`src/rtl/ws2812_frame_sequencer_if.sv`:
```
// Pixel/latch handshake between the frame sequencer and the ws2812 bit driver.
// The sequencer is the master; the bit driver answers with ready.
interface ws2812_frame_sequencer_if;
  logic [7:0] r;
  logic [7:0] g;
  logic [7:0] b;
  logic       load;
  logic       reset;
  logic       ready;

  modport master (
    output r, g, b, load, reset,
    input  ready
  );

  modport slave (
    input  r, g, b, load, reset,
    output ready
  );
endinterface

```
`src/rtl/ws2812_frame_sequencer.sv`:
```
// Pixel buffer plus frame FSM feeding the ws2812 bit driver:
// one load per pixel in index order, then a single latch strobe.
module ws2812_frame_sequencer #(
  parameter int NUM_LEDS = 10,
  parameter int IDX_W    = 8
) (
  input  logic                      clk,
  input  logic                      rst_n,
  input  logic                      wr_en_i,
  input  logic [IDX_W-1:0]          wr_addr_i,
  input  logic [23:0]               wr_rgb_i,
  input  logic                      frame_start_i,
  output logic                      busy_o,
  output logic                      frame_done_o,
  ws2812_frame_sequencer_if.master  drv
);

  localparam int AW = (NUM_LEDS > 1) ? $clog2(NUM_LEDS) : 1;
  localparam logic [IDX_W-1:0] LAST = IDX_W'(NUM_LEDS - 1);

  localparam logic [2:0] IDLE  = 3'd0;
  localparam logic [2:0] ISSUE = 3'd1;
  localparam logic [2:0] ACK   = 3'd2;
  localparam logic [2:0] XFER  = 3'd3;
  localparam logic [2:0] LATCH = 3'd4;
  localparam logic [2:0] LACK  = 3'd5;
  localparam logic [2:0] LWAIT = 3'd6;

  logic [23:0]      buf_q [NUM_LEDS];
  logic [2:0]       state_q, state_d;
  logic [IDX_W-1:0] idx_q, idx_d;
  logic             busy_q, busy_d;
  logic             done_q, done_d;
  logic             load_q, load_d;
  logic             rst_q, rst_d;
  logic [7:0]       r_q, r_d;
  logic [7:0]       g_q, g_d;
  logic [7:0]       b_q, b_d;

  // Out-of-range addresses are dropped, never aliased onto a valid pixel.
  always_ff @(posedge clk or negedge rst_n) begin
    if (!rst_n) begin
      for (int i = 0; i < NUM_LEDS; i++)
        buf_q[i] <= '0;
    end else if (wr_en_i && (wr_addr_i <= LAST)) begin
      buf_q[wr_addr_i[AW-1:0]] <= wr_rgb_i;
    end
  end

  always_comb begin
    state_d = state_q;
    idx_d   = idx_q;
    busy_d  = busy_q;
    done_d  = 1'b0;
    load_d  = 1'b0;
    rst_d   = 1'b0;
    r_d     = r_q;
    g_d     = g_q;
    b_d     = b_q;
    case (state_q)
      IDLE: begin
        if (frame_start_i) begin
          idx_d   = '0;
          busy_d  = 1'b1;
          state_d = ISSUE;
        end
      end
      ISSUE: begin
        if (drv.ready) begin
          {r_d, g_d, b_d} = buf_q[idx_q[AW-1:0]];
          load_d  = 1'b1;
          state_d = ACK;
        end
      end
      ACK: begin
        if (!drv.ready)
          state_d = XFER;
      end
      XFER: begin
        if (drv.ready) begin
          if (idx_q == LAST) begin
            state_d = LATCH;
          end else begin
            idx_d   = idx_q + 1'b1;
            state_d = ISSUE;
          end
        end
      end
      LATCH: begin
        if (drv.ready) begin
          rst_d   = 1'b1;
          state_d = LACK;
        end
      end
      LACK: begin
        if (!drv.ready)
          state_d = LWAIT;
      end
      LWAIT: begin
        if (drv.ready) begin
          done_d  = 1'b1;
          busy_d  = 1'b0;
          state_d = IDLE;
        end
      end
      default: begin
        busy_d  = 1'b0;
        state_d = IDLE;
      end
    endcase
  end

  always_ff @(posedge clk or negedge rst_n) begin
    if (!rst_n) begin
      state_q <= IDLE;
      idx_q   <= '0;
      busy_q  <= 1'b0;
      done_q  <= 1'b0;
      load_q  <= 1'b0;
      rst_q   <= 1'b0;
      r_q     <= '0;
      g_q     <= '0;
      b_q     <= '0;
    end else begin
      state_q <= state_d;
      idx_q   <= idx_d;
      busy_q  <= busy_d;
      done_q  <= done_d;
      load_q  <= load_d;
      rst_q   <= rst_d;
      r_q     <= r_d;
      g_q     <= g_d;
      b_q     <= b_d;
    end
  end

  assign busy_o       = busy_q;
  assign frame_done_o = done_q;
  assign drv.load     = load_q;
  assign drv.reset    = rst_q;
  assign drv.r        = r_q;
  assign drv.g        = g_q;
  assign drv.b        = b_q;

endmodule

```
`src/flat_wrapper.sv`:
```
// flat-port wrapper written by rule: the top's interface ports become plain ports
module ws2812_frame_sequencer_flat 
#(
  parameter int NUM_LEDS = 10,
  parameter int IDX_W    = 8
)
  (clk, rst_n, wr_en_i, wr_addr_i, wr_rgb_i, frame_start_i, busy_o, frame_done_o, drv_r, drv_g, drv_b, drv_load, drv_reset, drv_ready);
  ws2812_frame_sequencer_if drv_i ();
  input  logic clk;
  input  logic rst_n;
  input  logic wr_en_i;
  input  logic [IDX_W-1:0] wr_addr_i;
  input  logic [23:0] wr_rgb_i;
  input  logic frame_start_i;
  output logic busy_o;
  output logic frame_done_o;
  output wire logic [$bits(drv_i.r)-1:0] drv_r;
  output wire logic [$bits(drv_i.g)-1:0] drv_g;
  output wire logic [$bits(drv_i.b)-1:0] drv_b;
  output wire logic [$bits(drv_i.load)-1:0] drv_load;
  output wire logic [$bits(drv_i.reset)-1:0] drv_reset;
  input wire logic [$bits(drv_i.ready)-1:0] drv_ready;
  assign drv_r = drv_i.r;
  assign drv_g = drv_i.g;
  assign drv_b = drv_i.b;
  assign drv_load = drv_i.load;
  assign drv_reset = drv_i.reset;
  assign drv_i.ready = drv_ready;
  ws2812_frame_sequencer #(.NUM_LEDS(NUM_LEDS), .IDX_W(IDX_W)) u_core (.clk(clk), .rst_n(rst_n), .wr_en_i(wr_en_i), .wr_addr_i(wr_addr_i), .wr_rgb_i(wr_rgb_i), .frame_start_i(frame_start_i), .busy_o(busy_o), .frame_done_o(frame_done_o), .drv(drv_i));
endmodule
```
`config.mk`:
```
export PLATFORM = ihp-sg13g2
export DESIGN_NAME = ws2812_frame_sequencer_flat
export DESIGN_NICKNAME = d
export VERILOG_FILES = /design/src/rtl/ws2812_frame_sequencer_if.sv /design/src/rtl/ws2812_frame_sequencer.sv /design/src/flat_wrapper.sv
export SDC_FILE = /design/constraint.sdc
export NUM_CORES = 1
export LEC_CHECK = 0
export BUFFER_PORTS_ARGS = -buffer_cell sg13g2_buf_2
export CAP_MARGIN = 20
export CORE_MARGIN = 20
export CORE_UTILIZATION = 45
export DETAILED_ROUTE_END_ITERATION = 12
export PLACE_DENSITY = 0.66
export SYNTH_ARGS = -nofsm -noshare
export SYNTH_HDL_FRONTEND = slang
export SYNTH_SLANG_ARGS = --single-unit
```
`constraint.sdc`:
```
create_clock -name clk -period 1 [get_ports clk]
set_input_delay 0.15 -clock clk [delete_from_list [all_inputs] [get_ports clk]]
set_output_delay 0.15 -clock clk [all_outputs]
set_load 0.02 [all_outputs]
```
After elaboration in Yosys (flattened, before gate mapping)
Index checks and enable logic that the tools add are counted.
Widths: inputs -> output; s select.
{"block": "classes", "n_mul": 0, "reduce_logical": 9, "n_eq_ne": 15, "muxes": 26, "n_lt_le_gt_ge": 4, "div_mod_pow": 0, "addsub": 1, "shift": 0, "bitwise": 3}
{"op": "$bwmux 240", "n": 1}
{"op": "$bmux 24 s4", "n": 1}
{"op": "$demux 24 s4", "n": 1}
{"op": "$mux 24", "n": 3}
{"op": "$mux 3", "n": 8}
{"op": "$mux 8", "n": 3}
{"op": "$pmux 3 s7", "n": 1}
{"op": "$ne 2x2->1 const B", "n": 8}
{"op": "$pmux 8 s2", "n": 1}
{"op": "$ge 5x5->1 const B", "n": 2}
{"op": "$not 4->5", "n": 2}
{"op": "$eq 3x3->1 const B", "n": 3}
{"op": "$add 8x1->8 const B", "n": 1}
{"op": "$eq 8x4->1 const B", "n": 1}
{"op": "$le 8x4->1 const B", "n": 1}
{"op": "$reduce_and 7->1", "n": 1}
{"op": "$eq 3x2->1 const B", "n": 2}
{"op": "$mux 1", "n": 6}
{"op": "$lt 5x1->1 const B", "n": 1}
{"op": "$reduce_or 5->1", "n": 1}
{"op": "$reduce_and 4->1", "n": 1}
{"op": "$eq 3x1->1 const B", "n": 1}
{"op": "$logic_not 3->1", "n": 1}
{"op": "$pmux 1 s3", "n": 1}
{"op": "5 further kinds", "n": 6}
{"block": "totals", "n_memories": 0, "latchBits": 0, "elab_cells": 77, "input_bits": 37, "reg_bits": 279, "output_inout_bits": 28, "ram_bits": 0, "romBits": 0}

Depth between registers and ports, before layout
Gate-level depths: netlist of run 1.
{"block": "logic_depth", "ltp_word": 6, "ltp_mapped": 8, "depth_no_buf": 5}

Worst setup path before layout of run 1
Ideal clock, no wire load.
{"block": "synth_timing", "kind": "flip-flop to flip-flop", "from": "register u_core.idx_q[0]", "to": "register u_core.g_q[5] (netlist: u_core.drv.g[5])", "synth_period_minus_slack_ns": 1.161, "n_path_buf": 2, "path_slack_ns": -0.161, "setup_time_ns": 0.122, "t_arrival_ns": 1.039, "stages_incl_launch_ff": 8, "required_ns": 0.878, "path_cell_list": "dfrbpq_1 > buf_4 > buf_2 > mux4_1 > mux2_1 > nand2_1 > o21ai_1 > mux2_1"}
{"block": "synth_via", "elab_chain_len": 4}
{"item": "from (decl)", "line": "ws2812_frame_sequencer.sv:31", "rtl": "logic [IDX_W-1:0] idx_q, idx_d;"}
{"item": "from (signal assigned)", "line": "ws2812_frame_sequencer.sv:126", "rtl": "idx_q <= idx_d;"}
{"item": "$not 4->5 (implied by the code)", "line": "ws2812_frame_sequencer.sv:70", "rtl": "{r_d, g_d, b_d} = buf_q[idx_q[AW-1:0]];"}
{"item": "$bmux 24 s4", "line": "ws2812_frame_sequencer.sv:70"}
{"item": "$mux 24 (implied by the code) (2 in a row)", "line": "ws2812_frame_sequencer.sv:70"}
{"item": "to (signal assigned)", "line": "ws2812_frame_sequencer.sv:132", "rtl": "g_q <= g_d;"}
{"item": "to (decl)", "line": "ws2812_frame_sequencer.sv:37", "rtl": "logic [7:0] g_q, g_d;"}
Every way passes these cells. The select of a mux whose other input is x is not followed.
A chain may end at the register's enable or synchronous reset.

Final worst setup path of run 1
{"block": "layout_timing", "from": "register u_core.idx_q[0]", "to": "register u_core.r_q[7] (netlist: u_core.drv.r[7])"}
{"block": "layout_via", "elab_chain_len": 4}
{"item": "$not 4->5 (implied by the code)", "line": "ws2812_frame_sequencer.sv:70"}
{"item": "$bmux 24 s4", "line": "ws2812_frame_sequencer.sv:70"}
{"item": "$mux 24 (implied by the code) (2 in a row)", "line": "ws2812_frame_sequencer.sv:70"}
{"item": "to (signal assigned)", "line": "ws2812_frame_sequencer.sv:131", "rtl": "r_q <= r_d;"}
{"item": "to (decl)", "line": "ws2812_frame_sequencer.sv:36", "rtl": "logic [7:0] r_q, r_d;"}
Every way passes these cells. The select of a mux whose other input is x is not followed.

==> qor.csv, run 1 <==
stage,metric,value,unit
run_status,status,finished with violations,
run_status,violations,negative setup slack,
timing,maxSlewViolCount,0,
drt,routedWlPerCell,35.3,um
timing,worst_pin_slew,0.244,ns
power_and_ir_drop,p_leak,1670,nW
worst_setup_path,worstPathArrival,1.34,ns
min_path,hold_path_depth,2,
worst_setup_path,critPathSlowestCell,mux4_1,
synth,synth_nets,938,
timing,setup_viol,33,
placed_design,placed_area,0.0263,mm^2
synth,synthMuxAreaShare,30.0,%
drt,wl_metal3,19.5,mm
global_route,grt_pass1_wl,62.6,mm
power_and_ir_drop,power.total,31.7,mW
die,fp-row-count,59,
worst_setup_path,slowest_delay,0.23,ns
synth,synth_xor_area_share,0.0614,%
clock_network,clockRootBuffer,buf_8,
synth,post_synth_main_area_contributors,"dfrbpq_1 (58%), mux2_1 (22%), mux4_1 (7.7%), o21ai_1 (1.8%), buf_8 (1.3%)",
worst_setup_path,r2r-end,u_core.drv.r[7],
drt,routed_wl,40.7,mm
synth,synth_comb_area_leader,multiplexers,
drt,drt_iter0_markers,238,
finish,diodes,0,
finish,nNetsFinal,1186,
timing,timing.setup.tns,-3.22,ns
synth,ys.flop_type,dfrbpq_1,
power_and_ir_drop,ir_worst_vdd,18.1,mV
synth,synthCells,901,
synth,synth_compound_area_share,3.06,%
drt,wl_metal2,21.0,mm
global_route,overflow,0,
global_route,antenna_found_initial,0,
worst_setup_path,cp-end-kind,flip-flop,
clock_network,clk_pin_slew,0.03,ns
global_route,grt_max_degree,9,
clock_network,clk-insertion-delay-late,0.31,ns
timing,period_share,116,%
synth,yosys.area_share.simple,3.89,%
timing,layout_setup_ws,-0.157,ns
die,core-area,0.0511,mm^2
clock_network,cts_tree,done,
global_route,grt_pass1_vias,8589,
die,die_w,269,um
synth,yosysTopAreaCell,dfrbpq_1,
finish,design_area,0.0288,mm^2
flow_run,drv_cap,0,
die,dieArea,0.0724,mm^2
worst_setup_path,required,1.18,ns
synth,synth_cell_types,34,
worst_setup_path,crit_type,flip-flop to flip-flop,
clock_network,clock-sinks,279,
timing,grt_setup_unrepaired,yes,
clock_network,h-tree-depth,3,
drt,vias_per_cell,6.68,
drt,wl_metal4,139,um
finish,fill_cells,2397,
global_route,grt_usage,7.37,%
placed_design,placed_cells,1084,
placed_design,dp_slack,-0.389,ns
power_and_ir_drop,power_density,1100,mW/mm^2
die,boundaryPins,65,
finish,layout-drive-gt1-share,24.6,%
worst_setup_path,rrSetupSlack,-0.16,ns
timing,timing.fmax,864,MHz
min_path,min_path_type,input pin to flip-flop,
synth,syn_avg_cell_area,26.2,um^2
synth,yosys_warnings,1,
timing,skew,0.0103,ns
min_path,hold_path.startpoint,wr_rgb_i[17],
timing,finalCriticalPeriod,1.16,ns
clock_network,cts_made_buffers,44,
drt,postRouteAntennaNets,0,
drt,drc,0,
worst_setup_path,cp_cell_sequence,buf_2 > buf_8 > buf_2 > mux4_1 > mux2_1 > nand2_1 > o21ai_1 > mux2_1,
timing,drv_fanout,0,
synth,synth_top_area_share,57.9,%
clock_network,cts-hold-fix-buffers,0,
placed_design,dp.final_hpwl,29.7,mm
drt,vias,7697,
synth,syn_area,0.0236,mm^2
die,taps,0,
clock_network,cts_max_path_buffers,3,
synth,seq_area_frac_synth,57.9,%
timing,hold_viol,0,
worst_setup_path,r2r_cells,8,
min_path,min_to,u_core.buf_q[41],
die,start_util,46.3,%
finish,seq_area,0.0137,mm^2
finish,syn_to_final_growth,22.0,%
die,die-height,269,um
worst_setup_path,crit_path_start_kind,flip-flop,
timing,max_slew_margin,90.3,%
placed_design,io_buffer_count,64,
finish,final_cells,1153,
worst_setup_path,worstPathMaxFanout,7,
worst_setup_path,r2r-start,u_core.idx_q[0],
placed_design,place_congestion,0.494,
synth,synth_seq_cells,279,
finish,multi_input_area,0.00884,mm^2
drt,drt-pass1-iter-count,4,
## critical path: cells and delay by family, from the launching register on
family	cells	cell delay (ns)
AO/OA/AOI/OAI	1	0.06
buffers and inverters	3	0.25
flip-flops	1	0.21
multiplexers	3	0.46
AND/OR/NAND/NOR	1	0.05
## flip-flops by register name, summed over array words and instances (netlist names), 3 cells and up
signal          count
u_core.drv.g        8
u_core.idx_q        8
u_core.state_q      3
u_core.buf_q      240
u_core.drv.b        8
u_core.drv.r        8
## cell usage after synthesis (3+ instances only)
cell and instances:
buf_2 32, nor2b_1 26, buf_1 34, nor4_1 3, mux2_1 285, nor3_1 5
nand2b_1 5, nor2_1 10, buf_16 4, mux2_2 4, a21oi_1 30, dfrbpq_1 279
o21ai_1 46, mux4_1 48, nand3_1 7, nand2_1 34, buf_8 13, inv_1 7
buf_4 10
## cell families (layout without fill, tap and decap cells)
family | count (synthesis) | in the layout
simple gates | 104 | 104
buf+inv | 101 | 353
xor+xnor | 1 | 1
flops | 279 | 279
compound gates | 79 | 79
mux | 337 | 337
## placed cells by master (no fill, tap or decap), drive strengths merged
| cell | count |
|---|---|
| nor3 | 6 |
| dfrbpq | 279 |
| a22oi | 2 |
| and2 | 2 |
| or2 | 2 |
| mux2 | 289 |
| nand2 | 34 |
| xnor2 | 1 |
| nor2b | 27 |
| a21oi | 30 |
| nor2 | 10 |
| nand3 | 7 |
| and4 | 1 |
| mux4 | 48 |
| and3 | 2 |
| inv | 9 |
| o21ai | 46 |
| or3 | 1 |
| nand2b | 5 |
| nand3b | 1 |
| nor4 | 4 |
| or4 | 1 |
| a21o | 1 |
| nand4 | 1 |
| buf | 344 |
## stage by stage
stage / util [%] / hold WS [ns]
final: 56.5 / 0.0550
after global routing: 56.5 / 0.0176
after CTS: 55.8 / 0.0274
after detailed placement: 51.5 / 0.293
after global placement: 51.5 / 0.291
after floorplan: - / 0.247
## cell type report
type                            instances  share of cell area (%)
Clock inverter                          1                  0.0189
Inverter                                8                   0.170
Sequential cell                       279                    47.4
Timing Repair Buffer                  295                    14.7
Clock buffer                           49                    7.03
Multi-Input combinational cell        521                    30.7
## routing by layer
layer   GRT usage, %  part of all wire, %  vias up
Metal1             -                    -     4018
Metal2          17.0                   52     3644
Metal3          12.9                   48       35
Metal4             0                 0.34        0
Metal5             0                    0        -
## power by group
| group | switching [mW] | internal, mW | total [mW] |
|---|---|---|---|
| Combinational | 2.01 | 3.45 | 5.46 |
| Sequential | 0.288 | 16.2 | 16.5 |
| Clock | 3.28 | 6.45 | 9.74 |
| Total | 5.58 | 26.1 | 31.7 |
## worst max path at each step
| stage | from | end | slack [ns] | cells past startpoint |
|---|---|---|---|---|
| 6_report | u_core.idx_q[0] | u_core.drv.r[7] | -0.16 | 8 |
| 4_1_cts | u_core.idx_q[0] | u_core.drv.b[2] | -0.16 | 7 |
| 3_5_place_dp | wr_addr_i[6] | u_core.buf_q[26] | -0.39 | 8 |
| 5_1_grt | u_core.idx_q[0] | u_core.drv.g[1] | -0.19 | 7 |
| 3_3_place_gp | wr_en_i | u_core.buf_q[32] | -0.37 | 9 |
| 2_1_floorplan | u_core.idx_q[0] | u_core.drv.g[4] | -0.07 | 8 |
## timing repair
action / CTS / global route
setup buffers: 1 / 18
pin swaps: 1 / 21
setup endpoints to repair: 68 / 70
resized for setup: 26 / 27
No activity file was read; power rests on OpenSTA's default activity.
==> inputs of run 2 (changes only) <==
--- a/config.mk
+++ b/config.mk
@@ -12,2 +12,3 @@
 export DETAILED_ROUTE_END_ITERATION = 12
+export GPL_ROUTABILITY_DRIVEN = 1
 export PLACE_DENSITY = 0.66
==> constraint.sdc (replaced) <==
create_clock -name clk -period 1 [get_ports clk]
set_input_delay 0.05 -clock clk [delete_from_list [all_inputs] [get_ports clk]]
set_output_delay 0.05 -clock clk [all_outputs]
set_load 0.02 [all_outputs]
==> run 2 against run 1 <==
Against the previous run:
- the flow still finishes with violations (negative setup slack)
- final cell count is 2.8% higher
- sequential power hardly changed
- global-route usage is 0.22 points higher
- first-iteration DRC count is 2.1% higher
- power hardly changed
- utilization is 0.43 points higher
- non-clock buffer count is 32 higher
- register-to-register slack hardly changed
- clock-buffer cell count stayed put
==> qor.csv, run 2 (synthesis results as in run 1) <==
stage,metric,value,unit
run_status,status,finished with violations,
run_status,violations,negative setup slack,
die,core-area,0.0511,mm^2
worst_setup_path,critPathSlowestCell,dfrbpq_2,
global_route,grt_usage,7.60,%
finish,nNetsFinal,1218,
power_and_ir_drop,switching_power,5.60,mW
placed_design,place_congestion,0.484,
global_route,grt_pass1_wl,64.4,mm
timing,hold_ws,0.0503,ns
worst_setup_path,crit_path_start_kind,flip-flop,
placed_design,io_buffer_count,64,
power_and_ir_drop,p_leak,1640,nW
global_route,grt_max_degree,9,
die,die-height,269,um
worst_setup_path,cp-end-kind,flip-flop,
finish,syn_to_final_growth,22.9,%
worst_setup_path,crit_type,flip-flop to flip-flop,
timing,grt_setup_unrepaired,yes,
timing,hold_viol,0,
drt,drt-pass1-iter-count,4,
timing,timing.fmax,862,MHz
drt,vias_per_cell,6.64,
min_path,min_to,u_core.state_q[1],
finish,layout-drive-gt1-share,22.1,%
timing,period_share,116,%
timing,maxSlewViolCount,0,
die,boundaryPins,65,
clock_network,clk-insertion-delay-late,0.30,ns
die,dieArea,0.0724,mm^2
drt,drc,0,
finish,diodes,0,
finish,final_cell_mix,"mux2_1 (285), dfrbpq_1 (275), buf_1 (116), buf_2 (101), buf_16 (62)",
clock_network,clockRootBuffer,buf_8,
worst_setup_path,r2r-end,u_core.drv.g[5],
worst_setup_path,worstPathMaxFanout,8,
die,fp-row-count,59,
flow_run,drv_cap,0,
worst_setup_path,r2r-start,u_core.idx_q[0],
finish,final_cells,1185,
placed_design,placed_cells,1094,
timing,layout_setup_ws,-0.160,ns
power_and_ir_drop,internal_power,26.1,mW
worst_setup_path,cp_cell_sequence,buf_16 > buf_1 > mux4_1 > mux2_1 > nand2_1 > o21ai_1 > mux2_1,
placed_design,dp.final_hpwl,30.4,mm
drt,routedWlPerCell,35.6,um
worst_setup_path,rrSetupSlack,-0.16,ns
timing,finalCriticalPeriod,1.16,ns
finish,fill_cells,2461,
global_route,antenna_found_initial,0,
power_and_ir_drop,power_frac_seq,52.1,%
global_route,overflow,0,
worst_setup_path,worstPathArrival,1.35,ns
timing,drv_fanout,0,
placed_design,placed_area,0.0261,mm^2
min_path,min_path_type,input pin to flip-flop,
clock_network,h-tree-depth,3,
finish,largest-register,u_core.buf_q,
worst_setup_path,cp_common_cell,mux2_1,
drt,vias,7867,
global_route,grt_pass1_vias,8799,
clock_network,clock-sinks,279,
timing,timing.setup.tns,-3.35,ns
clock_network,cts_tree,done,
min_path,hold_path.startpoint,drv_ready,
finish,largest_reg_flops,240,
die,die_w,269,um
timing,max_slew_margin,90.3,%
worst_setup_path,crit_family,multiplexers,
timing,setup_viol,33,
clock_network,clk_pin_slew,0.03,ns
die,start_util,46.3,%
worst_setup_path,r2r_cells,7,
worst_setup_path,slowest_delay,0.23,ns
worst_setup_path,path_buf_inv,2,
min_path,hold_path_depth,3,
drt,wl_metal3,19.1,mm
power_and_ir_drop,clockPowerShare,30.7,%
finish,final_common_cell,mux2_1,
power_and_ir_drop,ir_worst_vdd,16.2,mV
power_and_ir_drop,power.share.combinational,17.2,%
worst_setup_path,required,1.19,ns
clock_network,cts_made_buffers,44,
drt,postRouteAntennaNets,0,
die,taps,0,
drt,drt_iter0_markers,243,
timing,skew,0.00691,ns
drt,wl_metal2,22.5,mm
timing,worst_pin_slew,0.244,ns
finish,design_area,0.0290,mm^2
drt,wl_metal4,590,um
clock_network,cts_max_path_buffers,3,
drt,routed_wl,42.2,mm
power_and_ir_drop,power_density,1090,mW/mm^2
power_and_ir_drop,switching_share,17.7,%
finish,final_util,56.9,%
==> run 2: changes by cell type in the layout (fill, tap and decap cells not counted), moves of 4 or more <==
cell	delta
dlygate4sd3_1	+25
buf_1	+23
buf_8	-22
buf_16	+4
==> run 2: what timing repair did <==
| action | in CTS | in global routing |
|---|---|---|
| setup buffers | 8 | 12 |
| endpoints found under the hold margin | 56 | 0 |
| hold buffers | 25 | 0 |
| endpoints found under the setup margin | 34 | 57 |
| pin swaps | 15 | 10 |
| resized for setup | 33 | 14 |
==> run 2: worst max path at each step <==
stage,from,endpoint,slack [ns],depth (start not counted)
after floorplan,u_core.idx_q[0],u_core.drv.g[4],-0.07,8
after global placement,wr_addr_i[5],u_core.buf_q[6],-0.23,7
after detailed placement,wr_addr_i[5],u_core.buf_q[6],-0.28,7
after CTS,u_core.idx_q[0],u_core.drv.g[3],-0.14,7
after global routing,u_core.idx_q[0],u_core.drv.g[5],-0.20,7
final,u_core.idx_q[0],u_core.drv.g[5],-0.16,7
==> run 2: layout make-up <==
| type | instances | area [um^2] | area share (%) |
|---|---|---|---|
| multi-input cells | 521 | 8800 | 30.3 |
| flip-flops and latches | 279 | 13700 | 47.1 |
| clock inverters | 1 | 5.44 | 0.0187 |
| clock buffers | 49 | 2030 | 6.98 |
| repair buffers | 327 | 4490 | 15.4 |
| inverters | 8 | 49.0 | 0.169 |
==> run 2: through the flow <==
step	total power [mW]	worst slack [ns]
after detailed placement	21.6	-0.281
after global routing	32.5	-0.204
final	31.7	-0.160
after CTS	31.6	-0.136
after global placement	21.5	-0.233
after floorplan	20.0	-0.0676
==> run 2: power groups by stage <==
stage | registers [mW] | logic, mW | clock network, mW
finish | 16.5 | 5.46 | 9.72
global route | 16.6 | 5.80 | 10.2
CTS | 16.5 | 5.34 | 9.77
detailed placement | 16.6 | 4.96 | 0
global placement | 16.6 | 4.93 | 0
floorplan | 16.6 | 3.37 | 0
==> run 2: metal layers <==
layer	vias to the layer above	part of all wire, %	global-route usage [%]
Metal1	4101	-	-
Metal2	3702	53	18.3
Metal3	61	45	12.6
Metal5	-	0.059	0
Metal4	3	1.4	0.0416
==> run 2: tightest hold or removal path, cell delays in order <==
cell and delay [ns]:
buf_2 0.06, buf_1 0.12, a21oi_1 0.08
==> inputs of run 3 (changes only) <==
REMOVE_ABC_BUFFERS = 1   (was not set)
SKIP_CTS_REPAIR_TIMING = 1   (was not set)
==> run 3 against run 2 <==
Against the previous run:
- die area did not move
- via count fell by 0.71%
- power fell by 0.29%
- largest cell class unchanged
- sequential power is essentially flat
- routed wire length rose by 0.47%
- worst hold slack gained 0.0078 ns
- global-route usage is 0.062 points higher
- clock skew shrank 0.00064 ns
- final cell count down 0.84%
- critical endpoint is now u_core.drv.g[2]
- flip-flop and latch count is the same
- highest routed layer is now Metal4
- first-iteration DRC count rose by 18%
- final area about the same
- the flow still finishes with violations (negative setup slack)
==> qor.csv, run 3 (synthesis results as in run 1) <==
stage,metric,value,unit
global_route,antenna_found_initial,0,
worst_setup_path,required,1.18,ns
timing,timing.setup.tns,-2.63,ns
placed_design,place_congestion,0.481,
drt,drt_iter0_markers,286,
clock_network,clk-insertion-delay-late,0.30,ns
finish,final_cell_mix,"mux2_1 (285), dfrbpq_1 (276), buf_1 (95), buf_2 (89), buf_8 (75)",
power_and_ir_drop,power.total,31.6,mW
timing,max_slew_margin,83.2,%
drt,wl_metal3,19.4,mm
worst_setup_path,critPathSlowestCell,dfrbpq_2,
timing,maxSlewViolCount,0,
finish,syn_to_final_growth,23.0,%
worst_setup_path,slowest_delay,0.21,ns
drt,routed_wl,42.4,mm
timing,setup_viol,31,
power_and_ir_drop,ir_worst_vdd,21.3,mV
finish,nNetsFinal,1208,
die,core-area,0.0511,mm^2
drt,routedWlPerCell,36.1,um
placed_design,dp_slack,-0.188,ns
finish,final_util,56.9,%
timing,hold_ws,0.0581,ns
global_route,grt_max_degree,9,
worst_setup_path,cp_cell_sequence,buf_8 > buf_16 > buf_8 > mux4_1 > mux2_1 > nand2_1 > o21ai_1 > mux2_1,
clock_network,cts_max_path_buffers,3,
timing,drv_fanout,0,
timing,worst_pin_slew,0.422,ns
run_status,status,finished with violations,
finish,final_cells,1175,
min_path,hold_path_depth,4,
clock_network,cts_made_buffers,44,
die,fp-row-count,59,
clock_network,clock-sinks,279,
drt,wl_metal2,22.7,mm
timing,layout_setup_ws,-0.133,ns
worst_setup_path,worstPathMaxFanout,7,
finish,design_area,0.0291,mm^2
run_status,violations,negative setup slack,
timing,timing.fmax,882,MHz
drt,drt-pass1-iter-count,4,
drt,vias_per_cell,6.65,
die,start_util,46.3,%
clock_network,h-tree-depth,3,
worst_setup_path,crit_path_start_kind,flip-flop,
die,die-height,269,um
flow_run,drv_cap,0,
die,taps,0,
die,die_w,269,um
finish,multi_input_area,0.00877,mm^2
finish,diodes,0,
drt,wl_metal4,246,um
finish,largest_reg_flops,240,
placed_design,io_buffer_count,64,
placed_design,dp.final_hpwl,30.9,mm
global_route,grt_pass1_vias,8678,
worst_setup_path,r2r_cells,8,
placed_design,placed_area,0.0264,mm^2
timing,skew,0.00627,ns
worst_setup_path,worstPathArrival,1.32,ns
finish,final_common_cell,mux2_1,
power_and_ir_drop,power_density,1090,mW/mm^2
timing,period_share,113,%
clock_network,clk_pin_slew,0.03,ns
clock_network,clockRootBuffer,buf_8,
power_and_ir_drop,p_leak,1650,nW
finish,largest-register,u_core.buf_q,
finish,layout-drive-gt1-share,22.6,%
clock_network,cts_tree,done,
global_route,overflow,0,
timing,hold_viol,0,
drt,postRouteAntennaNets,0,
timing,grt_setup_unrepaired,yes,
drt,vias,7811,
worst_setup_path,cp-end-kind,flip-flop,
die,dieArea,0.0724,mm^2
die,boundaryPins,65,
finish,seq_area,0.0137,mm^2
global_route,grt_usage,7.66,%
placed_design,placed_cells,1097,
min_path,min_path_type,input pin to flip-flop,
worst_setup_path,crit_type,flip-flop to flip-flop,
finish,fill_cells,2428,
drt,drc,0,
timing,finalCriticalPeriod,1.13,ns
global_route,grt_pass1_wl,64.5,mm
==> run 3: final timing paths <==
path	start	end	slack, ns
max in group asynchronous	rst_n	u_core.drv.b[4]	0.18
setup reg to reg	u_core.idx_q[0]	u_core.drv.g[2]	-0.13
hold / removal	drv_ready	u_core.state_q[1]	0.06
hold reg to reg	u_core.idx_q[7]	u_core.idx_q[7]	0.30
setup / recovery	u_core.idx_q[0]	u_core.drv.g[2]	-0.13
min in group asynchronous	rst_n	u_core.buf_q[131]	0.17
==> run 3: cell type report <==
cell class,instances,share of cell area (%)
flip-flops and latches,279,47.1
repair buffers,317,15.6
inverters,8,0.169
clock inverters,1,0.0187
multi-input cells,521,30.2
clock buffers,49,6.97
==> run 3: per-layer routing <==
metal   vias up  GRT usage [%]  part of all wire (%)
Metal1     4082              -                     -
Metal4        0         0.0356                  0.58
Metal3       69           12.8                    46
Metal2     3660           18.3                    54
Metal5        -              0                     0
==> run 3: worst max-delay path, delay by kind of cell (launching register included) <==
family	cells	cell delay [ns]
multiplexers	3	0.44
buffers and inverters	3	0.26
flip-flops	1	0.21
AO/OA/AOI/OAI	1	0.05
AND/OR/NAND/NOR	1	0.04
==> run 3: power by group <==
group	internal (mW)	switching, mW	total [mW]
clock network	6.45	3.28	9.73
logic	3.36	1.99	5.35
registers	16.2	0.318	16.5
total	26.0	5.59	31.6
